### config.mk
export PLATFORM = asap7
export DESIGN_NAME = load_store_unit
export DESIGN_NICKNAME = d
export VERILOG_FILES = /design/src/rtl/load_store_unit_pkg.sv /design/src/rtl/load_store_unit_align.sv /design/src/rtl/load_store_unit.sv
export SDC_FILE = /design/constraint.sdc
export NUM_CORES = 1
export LEC_CHECK = 0
export ABC_AREA = 1
export BUFFER_PORTS_ARGS = -buffer_cell BUFx4_ASAP7_75t_R
export CORE_UTILIZATION = 50
export CORNER = BC
export CTS_CLUSTER_DIAMETER = 25
export DETAILED_ROUTE_END_ITERATION = 7
export GPL_TIMING_DRIVEN = 0
export PLACE_DENSITY = 0.78
export SYNTH_ARGS = -nofsm -noshare
export SYNTH_HDL_FRONTEND = slang
export SYNTH_SLANG_ARGS = --single-unit
### constraint.sdc
# times in ps, capacitances in fF
create_clock -name clk -period 240 [get_ports clk]
set_input_delay 24 -clock clk [delete_from_list [all_inputs] [get_ports clk]]
set_output_delay 24 -clock clk [all_outputs]
set_load 2 [all_outputs]
### src/rtl/load_store_unit_pkg.sv
// Shared constants for the load/store unit: funct3 encodings for RV32I
// loads and stores, FSM state encodings and the byte-enable width.
// This package holds the definitions that the core's riscv_def header
// provides for the rest of the pipeline.
package load_store_unit_pkg;

  localparam int BE_WIDTH = 4;

  // Load funct3 encodings
  localparam logic [2:0] F3_LB  = 3'b000;
  localparam logic [2:0] F3_LH  = 3'b001;
  localparam logic [2:0] F3_LW  = 3'b010;
  localparam logic [2:0] F3_LBU = 3'b100;
  localparam logic [2:0] F3_LHU = 3'b101;

  // Store funct3 encodings
  localparam logic [2:0] F3_SB  = 3'b000;
  localparam logic [2:0] F3_SH  = 3'b001;
  localparam logic [2:0] F3_SW  = 3'b010;

  // LSU FSM state encodings
  localparam logic [1:0] ST_IDLE = 2'd0;
  localparam logic [1:0] ST_REQ  = 2'd1;
  localparam logic [1:0] ST_WAIT = 2'd2;
  localparam logic [1:0] ST_DONE = 2'd3;

endpackage

### src/rtl/load_store_unit_align.sv
// Combinational lane logic for the load/store unit (the lsu_align block).
//   Request side : mem_read/mem_write/funct3/offset/store_data in,
//                  byte enables, lane-replicated write data and the
//                  illegal/misaligned fault flag out.
//   Response side: rsp_funct3/rsp_offset (latched with the request) and
//                  the raw read word in, extended load value out.
module load_store_unit_align
  import load_store_unit_pkg::*;
#(
  parameter int DATA_WIDTH = 32
) (
  input  logic                  mem_read,
  input  logic                  mem_write,
  input  logic [2:0]            funct3,
  input  logic [1:0]            offset,
  input  logic [DATA_WIDTH-1:0] store_data,
  output logic [BE_WIDTH-1:0]   be,
  output logic [DATA_WIDTH-1:0] wdata,
  output logic                  fault,
  input  logic [2:0]            rsp_funct3,
  input  logic [1:0]            rsp_offset,
  input  logic [DATA_WIDTH-1:0] rdata,
  output logic [DATA_WIDTH-1:0] load_value
);

  function automatic logic [DATA_WIDTH-1:0] sext8(input logic [7:0] v);
    return {{(DATA_WIDTH-8){v[7]}}, v};
  endfunction

  function automatic logic [DATA_WIDTH-1:0] sext16(input logic [15:0] v);
    return {{(DATA_WIDTH-16){v[15]}}, v};
  endfunction

  function automatic logic [DATA_WIDTH-1:0] zext8(input logic [7:0] v);
    return {{(DATA_WIDTH-8){1'b0}}, v};
  endfunction

  function automatic logic [DATA_WIDTH-1:0] zext16(input logic [15:0] v);
    return {{(DATA_WIDTH-16){1'b0}}, v};
  endfunction

  logic                  legal_f3;
  logic                  misaligned;
  logic [DATA_WIDTH-1:0] rsp_shifted;

  // Size is carried in funct3[1:0] for both loads and stores; byte and
  // halfword data are replicated so the memory only needs the enables.
  always_comb begin
    be    = '0;
    wdata = store_data;
    case (funct3[1:0])
      2'b00: begin
        be    = 4'b0001 << offset;
        wdata = {4{store_data[7:0]}};
      end
      2'b01: begin
        be    = 4'b0011 << offset;
        wdata = {2{store_data[15:0]}};
      end
      default: begin
        be    = 4'b1111;
        wdata = store_data;
      end
    endcase
  end

  always_comb begin
    if (mem_write)
      legal_f3 = (funct3 == F3_SB) || (funct3 == F3_SH) || (funct3 == F3_SW);
    else
      legal_f3 = (funct3 == F3_LB) || (funct3 == F3_LH) || (funct3 == F3_LW) ||
                 (funct3 == F3_LBU) || (funct3 == F3_LHU);
    misaligned = ((funct3[1:0] == 2'b01) && offset[0]) ||
                 ((funct3[1:0] == 2'b10) && (offset != 2'b00));
    fault = (mem_read || mem_write) &&
            ((mem_read && mem_write) || !legal_f3 || misaligned);
  end

  // Bring the addressed lane down to bit 0 before extension.
  always_comb begin
    rsp_shifted = rdata >> {rsp_offset, 3'b000};
    case (rsp_funct3)
      F3_LB:   load_value = sext8(rsp_shifted[7:0]);
      F3_LH:   load_value = sext16(rsp_shifted[15:0]);
      F3_LBU:  load_value = zext8(rsp_shifted[7:0]);
      F3_LHU:  load_value = zext16(rsp_shifted[15:0]);
      default: load_value = rdata;
    endcase
  end

endmodule

### src/rtl/load_store_unit.sv
// Memory-access stage sitting directly after the ALU. Takes the effective
// address, store data and funct3, runs a req/gnt/rvalid transaction on the
// data-memory port and stalls the core until the access completes.
//   Core side  : clk, rst (sync, active-low), mem_read, mem_write, funct3,
//                alu_result, store_data in; lsu_stall, lsu_done, lsu_fault,
//                load_data (registered, extended) out.
//   Memory side: dmem_req, dmem_we, dmem_addr (word aligned), dmem_be,
//                dmem_wdata out; dmem_gnt, dmem_rvalid, dmem_rdata in.
module load_store_unit
  import load_store_unit_pkg::*;
#(
  parameter int ADDR_WIDTH = 32,
  parameter int DATA_WIDTH = 32
) (
  input  logic                  clk,
  input  logic                  rst,
  input  logic                  mem_read,
  input  logic                  mem_write,
  input  logic [2:0]            funct3,
  input  logic [ADDR_WIDTH-1:0] alu_result,
  input  logic [DATA_WIDTH-1:0] store_data,
  output logic                  lsu_stall,
  output logic                  lsu_done,
  output logic                  lsu_fault,
  output logic [DATA_WIDTH-1:0] load_data,
  output logic                  dmem_req,
  output logic                  dmem_we,
  output logic [ADDR_WIDTH-1:0] dmem_addr,
  output logic [BE_WIDTH-1:0]   dmem_be,
  output logic [DATA_WIDTH-1:0] dmem_wdata,
  input  logic                  dmem_gnt,
  input  logic                  dmem_rvalid,
  input  logic [DATA_WIDTH-1:0] dmem_rdata
);

  logic [1:0]            state;
  logic [1:0]            state_next;
  logic                  capture;
  logic                  load_en;

  logic [ADDR_WIDTH-1:0] req_addr;
  logic [BE_WIDTH-1:0]   req_be;
  logic [DATA_WIDTH-1:0] req_wdata;
  logic                  req_we;
  logic [2:0]            req_funct3;
  logic [1:0]            req_offset;

  logic [BE_WIDTH-1:0]   align_be;
  logic [DATA_WIDTH-1:0] align_wdata;
  logic                  align_fault;
  logic [DATA_WIDTH-1:0] load_value;

  load_store_unit_align #(
    .DATA_WIDTH (DATA_WIDTH)
  ) u_align (
    .mem_read   (mem_read),
    .mem_write  (mem_write),
    .funct3     (funct3),
    .offset     (alu_result[1:0]),
    .store_data (store_data),
    .be         (align_be),
    .wdata      (align_wdata),
    .fault      (align_fault),
    .rsp_funct3 (req_funct3),
    .rsp_offset (req_offset),
    .rdata      (dmem_rdata),
    .load_value (load_value)
  );

  // Inputs are only sampled in IDLE, so the instruction still presented
  // during DONE cannot start a second access.
  always_comb begin
    state_next = state;
    lsu_stall  = 1'b0;
    lsu_done   = 1'b0;
    lsu_fault  = 1'b0;
    dmem_req   = 1'b0;
    capture    = 1'b0;
    load_en    = 1'b0;
    case (state)
      ST_IDLE: begin
        if (mem_read || mem_write) begin
          if (align_fault) begin
            lsu_fault = 1'b1;
          end else begin
            capture    = 1'b1;
            lsu_stall  = 1'b1;
            state_next = ST_REQ;
          end
        end
      end
      ST_REQ: begin
        dmem_req  = 1'b1;
        lsu_stall = 1'b1;
        if (dmem_gnt)
          state_next = req_we ? ST_DONE : ST_WAIT;
      end
      ST_WAIT: begin
        lsu_stall = 1'b1;
        if (dmem_rvalid) begin
          load_en    = 1'b1;
          state_next = ST_DONE;
        end
      end
      ST_DONE: begin
        lsu_done   = 1'b1;
        state_next = ST_IDLE;
      end
      default: state_next = ST_IDLE;
    endcase
  end

  always_ff @(posedge clk) begin
    if (!rst) begin
      state      <= ST_IDLE;
      req_addr   <= '0;
      req_be     <= '0;
      req_wdata  <= '0;
      req_we     <= 1'b0;
      req_funct3 <= '0;
      req_offset <= '0;
      load_data  <= '0;
    end else begin
      state <= state_next;
      if (capture) begin
        req_addr   <= {alu_result[ADDR_WIDTH-1:2], 2'b00};
        req_be     <= align_be;
        req_wdata  <= align_wdata;
        req_we     <= mem_write;
        req_funct3 <= funct3;
        req_offset <= alu_result[1:0];
      end
      if (load_en)
        load_data <= load_value;
    end
  end

  assign dmem_we    = req_we;
  assign dmem_addr  = req_addr;
  assign dmem_be    = req_be;
  assign dmem_wdata = req_wdata;

endmodule

### asap7_excerpts/config.mk
# From asap7/config.mk (excerpt)
# The design's config.mk overrides what is set with ?=.
export DONT_USE_CELLS          = *x1p*_ASAP7* *xp*_ASAP7*
export DONT_USE_CELLS          += SDF* ICG*
export PLACE_DENSITY ?= 0.60
export MIN_ROUTING_LAYER       ?= M2
export MIN_CLK_ROUTING_LAYER   ?= M4
export MAX_ROUTING_LAYER       ?= M7
### asap7_excerpts/tech.lef
# From asap7/lef/asap7_tech_1x_201209.lef (excerpt)
LAYER M1
  TYPE ROUTING ;
  DIRECTION VERTICAL ;
  PITCH 0.036 ;
  WIDTH 0.018 ;
END M1
LAYER M2
  TYPE ROUTING ;
  DIRECTION HORIZONTAL ;
  WIDTH 0.018 ;
  PITCH 0.045 0.036 ;
END M2
LAYER M3
  TYPE ROUTING ;
  DIRECTION VERTICAL ;
  PITCH 0.036 ;
  WIDTH 0.018 ;
END M3
LAYER M4
  TYPE ROUTING ;
  DIRECTION HORIZONTAL ;
  PITCH 0.048 ;
  WIDTH 0.024 ;
END M4
LAYER M5
  TYPE ROUTING ;
  DIRECTION VERTICAL ;
  PITCH 0.048 ;
  WIDTH 0.024 ;
END M5
LAYER M6
  TYPE ROUTING ;
  DIRECTION HORIZONTAL ;
  PITCH 0.064 ;
  WIDTH 0.032 ;
END M6
LAYER M7
  TYPE ROUTING ;
  DIRECTION VERTICAL ;
  PITCH 0.064 ;
  WIDTH 0.032 ;
  TYPE ROUTING ;
  DIRECTION VERTICAL ;
END M7
# From asap7/lef/asap7sc7p5t_28_R_1x_220121a.lef (excerpt)
SITE asap7sc7p5t
  CLASS CORE ;
  SIZE 0.054 BY 0.270 ;
END asap7sc7p5t
### asap7_excerpts/setRC.tcl
# From asap7/setRC.tcl (excerpt)
# kohm/um and fF/um, for estimates until the routed wires are extracted.
set_layer_rc -layer M2 -resistance 4.62311E-02 -capacitance 1.84542E-01
set_layer_rc -layer M3 -resistance 3.63251E-02 -capacitance 1.53955E-01
set_layer_rc -layer M4 -resistance 2.03083E-02 -capacitance 1.89434E-01
set_layer_rc -layer M5 -resistance 1.93005E-02 -capacitance 1.71593E-01
set_layer_rc -layer M6 -resistance 1.18619E-02 -capacitance 1.76146E-01
set_layer_rc -layer M7 -resistance 1.25311E-02 -capacitance 1.47030E-01
set_wire_rc -signal -resistance 3.23151E-02 -capacitance 1.73323E-01
set_wire_rc -clock -resistance 5.13971E-02 -capacitance 1.44549E-01
### asap7_excerpts/cells.lib
/* Parts of the Liberty data used for synthesis and timing (excerpt, values as in the source).
   Cells: for some kinds of gate, the type with the most total area after synthesis. Some cells of
   the worst setup path after synthesis are included. Some of that path's arcs have their delay
   table, with only the index points near the path's slews and loads. Where several tables fit an
   arc's edges, the slowest sets its delay; tables that set no delay on this path are left out.
   Further tables are examples, with their first few index points only. Units and nominal
   conditions, the same in each file, are given once. Everything else is left out. */
/* asap7/lib/NLDM/asap7sc7p5t_AO_RVT_FF_nldm_211120.lib.gz */
library (asap7sc7p5t_AO_RVT_FF_nldm_211120) {
  delay_model : table_lookup;
  capacitive_load_unit (1,ff);
  leakage_power_unit : "1pW";
  time_unit : "1ps";
  voltage_unit : "1V";
  nom_temperature : 0;
  nom_voltage : 0.77;
  operating_conditions (PVT_0P77V_0C) {
    process : 1;
    temperature : 0;
    voltage : 0.77;
  }
  lu_table_template (delay_template_7x7_x1) {
    variable_1 : input_net_transition;
    variable_2 : total_output_net_capacitance;
  }
  cell (AOI211x1_ASAP7_75t_R) {
    area : 0.17496;
    pin (Y) {
      direction : output;
      function : "(!A1 * !B * !C) + (!A2 * !B * !C)";
      timing () {
        related_pin : "B";
        timing_sense : negative_unate;
        timing_type : combinational;
        when : "(!A1 * A2 * !C)";
        cell_rise (delay_template_7x7_x1) {
          index_1 ("10, 20, 40");
          index_2 ("1.44, 2.88");
          values ( \
            "13.2972, 18.8207", \
            "15.5187, 21.1629", \
            "18.7888, 25.3818" \
          );
        }
      }
    }
    pin (A1) {
      direction : input;
      capacitance : 0.91577;
      rise_capacitance : 0.9071;
      fall_capacitance : 0.91577;
    }
    pin (A2) {
      direction : input;
      capacitance : 0.997;
      rise_capacitance : 0.981187;
      fall_capacitance : 0.997;
    }
    pin (B) {
      direction : input;
      capacitance : 0.975073;
      rise_capacitance : 0.958762;
      fall_capacitance : 0.975073;
    }
    pin (C) {
      direction : input;
      capacitance : 1.05968;
      rise_capacitance : 1.05968;
      fall_capacitance : 1.05803;
    }
  }
}
/* asap7/lib/NLDM/asap7sc7p5t_INVBUF_RVT_FF_nldm_220122.lib.gz */
library (asap7sc7p5t_INVBUF_RVT_FF_nldm_211120) {
  lu_table_template (delay_template_7x7_x1) {
    variable_1 : input_net_transition;
    variable_2 : total_output_net_capacitance;
  }
  cell (BUFx12f_ASAP7_75t_R) {
    area : 0.26244;
    pin (Y) {
      direction : output;
      function : "A";
      timing () {
        related_pin : "A";
        timing_sense : positive_unate;
        timing_type : combinational;
        cell_fall (delay_template_7x7_x1) {
          index_1 ("20, 40, 80");
          index_2 ("5.76, 11.52");
          values ( \
            "16.8647, 18.6264", \
            "21.2243, 23.0763", \
            "27.3667, 29.3252" \
          );
        }
      }
    }
    pin (A) {
      direction : input;
      capacitance : 2.60175;
      rise_capacitance : 2.60175;
      fall_capacitance : 2.59691;
    }
  }
  cell (INVx1_ASAP7_75t_R) {
    area : 0.04374;
    pin (Y) {
      direction : output;
      function : "!A";
      timing () {
        related_pin : "A";
        timing_sense : negative_unate;
        timing_type : combinational;
        cell_fall (delay_template_7x7_x1) {
          index_1 ("20, 40");
          index_2 ("2.88, 5.76");
          values ( \
            "14.3589, 21.2492", \
            "18.6943, 27.2499" \
          );
        }
      }
    }
    pin (A) {
      direction : input;
      capacitance : 0.683716;
      rise_capacitance : 0.683678;
      fall_capacitance : 0.683716;
    }
  }
}
/* asap7/lib/NLDM/asap7sc7p5t_OA_RVT_FF_nldm_211120.lib.gz */
library (asap7sc7p5t_OA_RVT_FF_nldm_211120) {
  lu_table_template (delay_template_7x7_x1) {
    variable_1 : input_net_transition;
    variable_2 : total_output_net_capacitance;
  }
  cell (OAI21x1_ASAP7_75t_R) {
    area : 0.11664;
    leakage_power () {
      value : 91.5746;
    }
    pin (Y) {
      direction : output;
      function : "(!A1 * !A2) + (!B)";
      timing () {
        related_pin : "B";
        timing_sense : negative_unate;
        timing_type : combinational;
        when : "(!A1 * A2)";
        cell_fall (delay_template_7x7_x1) {
          index_1 ("20, 40");
          index_2 ("1.44, 2.88, 5.76");
          values ( \
            "11.7389, 15.2334, 21.1872", \
            "14.8063, 19.3571, 26.8192" \
          );
        }
      }
    }
    pin (A1) {
      direction : input;
      capacitance : 1.23921;
      rise_capacitance : 1.23921;
      fall_capacitance : 1.22492;
    }
    pin (A2) {
      direction : input;
      capacitance : 1.07892;
      rise_capacitance : 1.07761;
      fall_capacitance : 1.07892;
    }
    pin (B) {
      direction : input;
      capacitance : 1.37889;
      rise_capacitance : 1.37827;
      fall_capacitance : 1.37889;
    }
  }
}
/* asap7/lib/NLDM/asap7sc7p5t_SIMPLE_RVT_FF_nldm_211120.lib.gz */
library (asap7sc7p5t_SIMPLE_RVT_FF_nldm_250407) {
  lu_table_template (delay_template_7x7) {
    variable_1 : input_net_transition;
    variable_2 : total_output_net_capacitance;
  }
  cell (NOR2x1_ASAP7_75t_R) {
    area : 0.08748;
    cell_leakage_power : 45.8729;
    leakage_power () {
      value : 45.8729;
    }
    pin (Y) {
      direction : output;
      function : "(!A * !B)";
    }
    pin (A) {
      direction : input;
      capacitance : 1.08944;
      rise_capacitance : 1.05275;
      fall_capacitance : 1.08944;
    }
    pin (B) {
      direction : input;
      capacitance : 1.10419;
      rise_capacitance : 1.10419;
      fall_capacitance : 1.10223;
    }
  }
  cell (NOR2x2_ASAP7_75t_R) {
    area : 0.1458;
    pin (Y) {
      direction : output;
      function : "(!A * !B)";
      timing () {
        related_pin : "B";
        timing_sense : negative_unate;
        timing_type : combinational;
        cell_rise (delay_template_7x7) {
          index_1 ("20, 40, 80");
          index_2 ("5.76, 11.52, 23.04");
          values ( \
            "16.54, 24.08, 38.9748", \
            "21.14, 30.3126, 45.4381", \
            "27.2185, 39.2934, 57.8292" \
          );
        }
        cell_fall (delay_template_7x7) {
          index_1 ("20, 40");
          index_2 ("5.76, 11.52");
          values ( \
            "15.7468, 22.679", \
            "20.1329, 28.7236" \
          );
        }
      }
    }
    pin (A) {
      direction : input;
      capacitance : 2.10831;
      rise_capacitance : 2.03878;
      fall_capacitance : 2.10831;
    }
    pin (B) {
      direction : input;
      capacitance : 2.22658;
      rise_capacitance : 2.22658;
      fall_capacitance : 2.22236;
    }
  }
}
/* asap7/lib/NLDM/asap7sc7p5t_SEQ_RVT_FF_nldm_220123.lib */
library (asap7sc7p5t_SEQ_RVT_FF_nldm_220123) {
  lu_table_template (delay_template_7x7) {
    variable_1 : input_net_transition;
    variable_2 : total_output_net_capacitance;
  }
  power_lut_template (passive_power_template_7x1) {
    variable_1 : input_transition_time;
  }
  cell (DFFHQNx1_ASAP7_75t_R) {
    area : 0.2916;
    leakage_power () {
      value : 150.698;
    }
    pin (QN) {
      direction : output;
      function : "IQN";
      timing () {
        related_pin : "CLK";
        timing_sense : non_unate;
        timing_type : rising_edge;
        cell_rise (delay_template_7x7) {
          index_1 ("5, 10");
          index_2 ("1.44, 2.88, 5.76");
          values ( \
            "37.0862, 42.5329, 51.6495", \
            "38.6193, 44.0722, 53.2093" \
          );
        }
      }
    }
    pin (CLK) {
      direction : input;
      capacitance : 0.52201;
      rise_capacitance : 0.517449;
      fall_capacitance : 0.52201;
      internal_power () {
        when : "(!D * !QN)";
        fall_power (passive_power_template_7x1) {
          index_1 ("5, 10");
          values ( \
            "0.729938, 0.724046" \
          );
        }
      }
    }
    pin (D) {
      direction : input;
      capacitance : 0.62135;
      rise_capacitance : 0.62135;
      fall_capacitance : 0.619256;
    }
    ff (IQN,IQNN) {
      clocked_on : "CLK";
      next_state : "!D";
    }
  }
}
# Cells and area after synthesis, for the excerpt's cell types
[synth_cells_by_type]
columns = ["lib_cell", "count", "total_area_um2"]
rows = [
  ["DFFHQNx1", 106, 30.910],
  ["NOR2x1", 165, 14.434],
  ["OAI21x1", 88, 10.264],
  ["INVx1", 130, 5.686],
  ["BUFx12f", 2, 0.525],
  ["NOR2x2", 2, 0.292],
  ["AOI211x1", 1, 0.175],
  ["types not in the excerpt (21)", 271, 26.798],
  ["total", 765, 89.084],
]

# Slew, load and delay along the worst setup path after synthesis
# No wires, ideal clock.
[synth_path_start]
path_kind = "flip-flop to flip-flop"
launch_clock_arrival_ps = 0.0
[synth_arcs]
columns = ["lib_cell", "arc", "edges", "input_slew_ps", "fanout", "load_cap_fF", "cell_delay_ps", "out_arrival_ps"]
rows = [
  ["DFFHQNx1", "CLK to QN", "rise to rise", 0.0, 5, 3.06, 41.6, 41.6],
  ["INVx1", "A to Y", "rise to fall", 26.9, 3, 3.45, 17.3, 58.9],
  ["NOR2x2", "B to Y", "fall to rise", 22.4, 8, 9.94, 22.7, 81.6],
  ["OAI21x1", "B to Y", "rise to fall", 34.5, 2, 1.66, 14.6, 96.2],
  ["AOI211x1", "B to Y", "fall to rise", 17.9, 1, 2.23, 18.1, 114.3],
  ["NOR2x2", "B to Y", "rise to fall", 27.4, 7, 9.14, 21.8, 136.1],
  ["BUFx12f", "A to Y", "fall to fall", 29.8, 10, 10.90, 20.6, 156.7],
  ["AOI21x1", "A2 to Y", "fall to rise", 9.8, 1, 0.62, 8.4, 165.1],
]
[synth_capture]
arrival_ps = 165.1
required_ps = 224.6
setup_slack_ps = 59.5

==> impl_results.md <==
* Root Driver: BUFx4
* Synth top area cells: DFFHQNx1 35%, NOR2x1 16%, OAI21x1 12%, AOI21x1 6.4%, INVx1 6.4%
* Htree depth at 3
* IO buf count at 206
* Post-synthesis adder-cell area fraction at 0%
* CTS Buf Count at 9
* Critical Path RT at 216 ps
* Cell area power density at 17230 nW/µm²
* Worst Path Arrival at 195 ps
* Wirelength per Cell at 1.895 µm
* Placeable Area at 175.7 µm²
* CTS Buffer Depth at 2
* Worst-margin pin slew at 66.35 ps
* Antenna diodes at 0
* Number of max-cap violations at 0
* Vias in the first global route at 6922
* Most Crowded Layer GR: M2
* Rows at 49
* Compound-Gate Fraction of Synth Area at 31.59%
* Final Hold Viols at 0
* Routed Antenna Nets at 0
* First-pass GRT wire length at 3374 µm
* FF-to-FF path depth at 9
* Hold Slack at 1.981 ps
* Simple-Gate Fraction of Synth Area at 22.06%
* Worst hold stages at 4
* Area growth syn-to-layout at 34.14%
* Worst vdd ir at 5773 µV
* Status: finished clean
* Grt M4 use at 6.577%
* Crit path kind: reg -> out
* Insertion delay to the later sink of the worst-skew pair at 51 ps
* Sequential fraction of the synthesis area at 34.70%
* Element type at the critical path start: flop
* Worst min-delay path class: in -> reg
* Register-to-Register Setup Slack at 38 ps
* Gr usage total at 11.38%
* Main combinational cell family by area after synthesis: compound AO/OA/AOI/OAI gates
* I/O pin cnt at 210
* Die outline height at 15.35 µm
* Layout cell share with drive strength beyond 1 at 36.72%
* Clock-pin slew on the worst setup and hold paths at 24 ps
* Mapped Area at 89.08 µm²
* Pre-antenna DRT Iters at 4
* XOR/XNOR share of the synthesized area at 0%
* Pin count of the biggest net entering global routing at 19
* Nets@finish at 1143
* Die X at 15.35 µm
* Synth Warn # at 1
* Maximum clock frequency at 4568 MHz
* Final setup vio count at 0
* Fin crit period at 218.9 ps
* Syn Area/Cell at 0.1164 µm²
* M3 capacity usage during global routing at 21.77%
* Asr flop ratio synth at 0%
* Clock sink count at 106
* Synth cell types at 28
* Synth Instances at 765
* CTS tree: built
* Critical R2R Launch: state[0]$_SDFFE_PN0P_
* Detailed Place HPWL at 1714 µm
* Initial Utilization at 50.69%
* Slew Limit Fails at 0
* M2 usage at 23.97%
* Seq cells post-synth at 106
* Clock Skew at 3.541 ps
* Hold EP: dmem_addr[16]$_SDFFE_PN0P_
* Total number of vias at 7134
* DR DRC count at 0
* Via density at 6.252
* Primary FF master, synth: DFFHQNx1
* Die Area at 235.5 µm²
* Top cell type's share of synthesized area at 34.70%
* DRT Wirelength at 2162 µm
* Most frequent cells in the layout: 215 x BUFx4, 165 x NOR2x1, 130 x INVx1, 106 x DFFHQNx1, 88 x OAI21x1
* Worst r2r dst: load_data[5]$_SDFFE_PN0P_
* Part of the cycle the worst path needs at 91.21%
* RSZ-0062 raised after global routing: false
* Yosys top cell by area: DFFHQNx1
* Initial DRC count at 136
* Min-delay src: alu_result[16]
* Crit-path max FO at 9
* Leakage power at 74.69 nW
* CP endpoint kind: output pin
* Setup Total Neg Slack at 0 ps
* Gp weighted congestion at 0.5960
* GRT overflow at 0
* Max-slew headroom at 79.26%
* Most common cell after layout, fill and taps aside: BUFx4
## registers in the layout (all words and copies together), names as in the netlist
name / count
dmem_addr: 30
dmem_be: 4
dmem_wdata: 32
dmem_we: 1
load_data: 32
req_funct3: 3
req_offset: 2
state: 2
## worst max-delay path by stage
stage / slack, ps / depth (start not counted) / endpoint / from
2_1_floorplan: 59 / 7 / load_data[27]$_SDFFE_PN0P_ / req_funct3[1]$_SDFFE_PN0P_
3_3_place_gp: 37 / 7 / lsu_stall / state[1]$_SDFFE_PN0P_
3_5_place_dp: 35 / 7 / lsu_stall / state[1]$_SDFFE_PN0P_
4_1_cts: 4 / 6 / lsu_stall / state[1]$_SDFFE_PN0P_
5_1_grt: 12 / 6 / lsu_stall / state[1]$_SDFFE_PN0P_
6_report: 21 / 6 / lsu_stall / state[1]$_SDFFE_PN0P_
## timing repair
item / CTS / global route
setup endpoints to repair: 1 / 1
hold buffers: 43 / 3
endpoints found under the hold margin: 43 / 3
gates resized for setup: 1 / 1
cloned: 0 / 0
setup buffers: 2 / 8
## logic make-up (layout without fill, tap and decap cells)
kind of cell / after synthesis / after routing
flip-flops: 106 / 106
AO/OA/AOI/OAI: 252 / 252
other: 1 / 2
buffers and inverters: 185 / 462
AND/OR/NAND/NOR: 221 / 221
## critical path, cell delays in order, from the launching register on
cell,delay (ps)
DFFHQNx1,41
AND2x2,20
NAND2x1,14
NOR3x1,24
INVx4,15
NAND2x1,8
BUFx4,20
## synth_stat cells (2+ instances only)
cell type / number
BUFx3: 16
AO22x1: 7
AOI21x1: 49
NAND2x1: 27
AO221x1: 8
AND2x2: 22
AO21x1: 59
NOR2x2: 2
OAI21x1: 88
OA21x2: 24
BUFx2: 31
INVx2: 4
NOR2x1: 165
OAI22x1: 14
DFFHQNx1: 106
INVx1: 130
BUFx12f: 2
## layout make-up
cell class              count  area (µm²)
tie cells                   2     0.08748
plain buffers              49       4.243
fillers                   954       56.25
flip-flops and latches    106       30.91
repair buffers            262       25.25
clock inverters             6      0.9623
multi-input cells         473       47.79
clock buffers              10       1.356
well taps                  98       2.858
inverters                 135       6.036
## metal layers
layer	vias up	routed length, µm	share of wire [%]
M7	-	0	0
M6	0	0	0
M5	0	94	4.3
M4	105	304	14
M3	431	972	45
M2	3648	790	37
M1	2950	-	-
## where the power goes
group | total [W] | switching, W | internal, W
Combinational | 0.000828 | 0.000449 | 0.000380
Clock | 0.000416 | 0.000251 | 0.000165
Sequential | 0.000815 | 0.0000263 | 0.000788
Total | 0.00206 | 0.000726 | 0.00133
## stage by stage
stage	std cells	area, µm²	power, W	setup slack [ps]	util [%]
after floorplan	766	89.13	0.001383	59.49	-
after global placement	1070	113.0	0.001638	37.07	64.30
after detailed placement	1070	113.0	0.001641	35.11	64.30
after CTS	1130	118.6	0.002054	4.456	67.46
after global routing	1141	119.5	0.002119	12.14	67.99
final	1141	119.5	0.002059	21.10	67.99
Note: power is estimated with default switching activity, not from simulation.
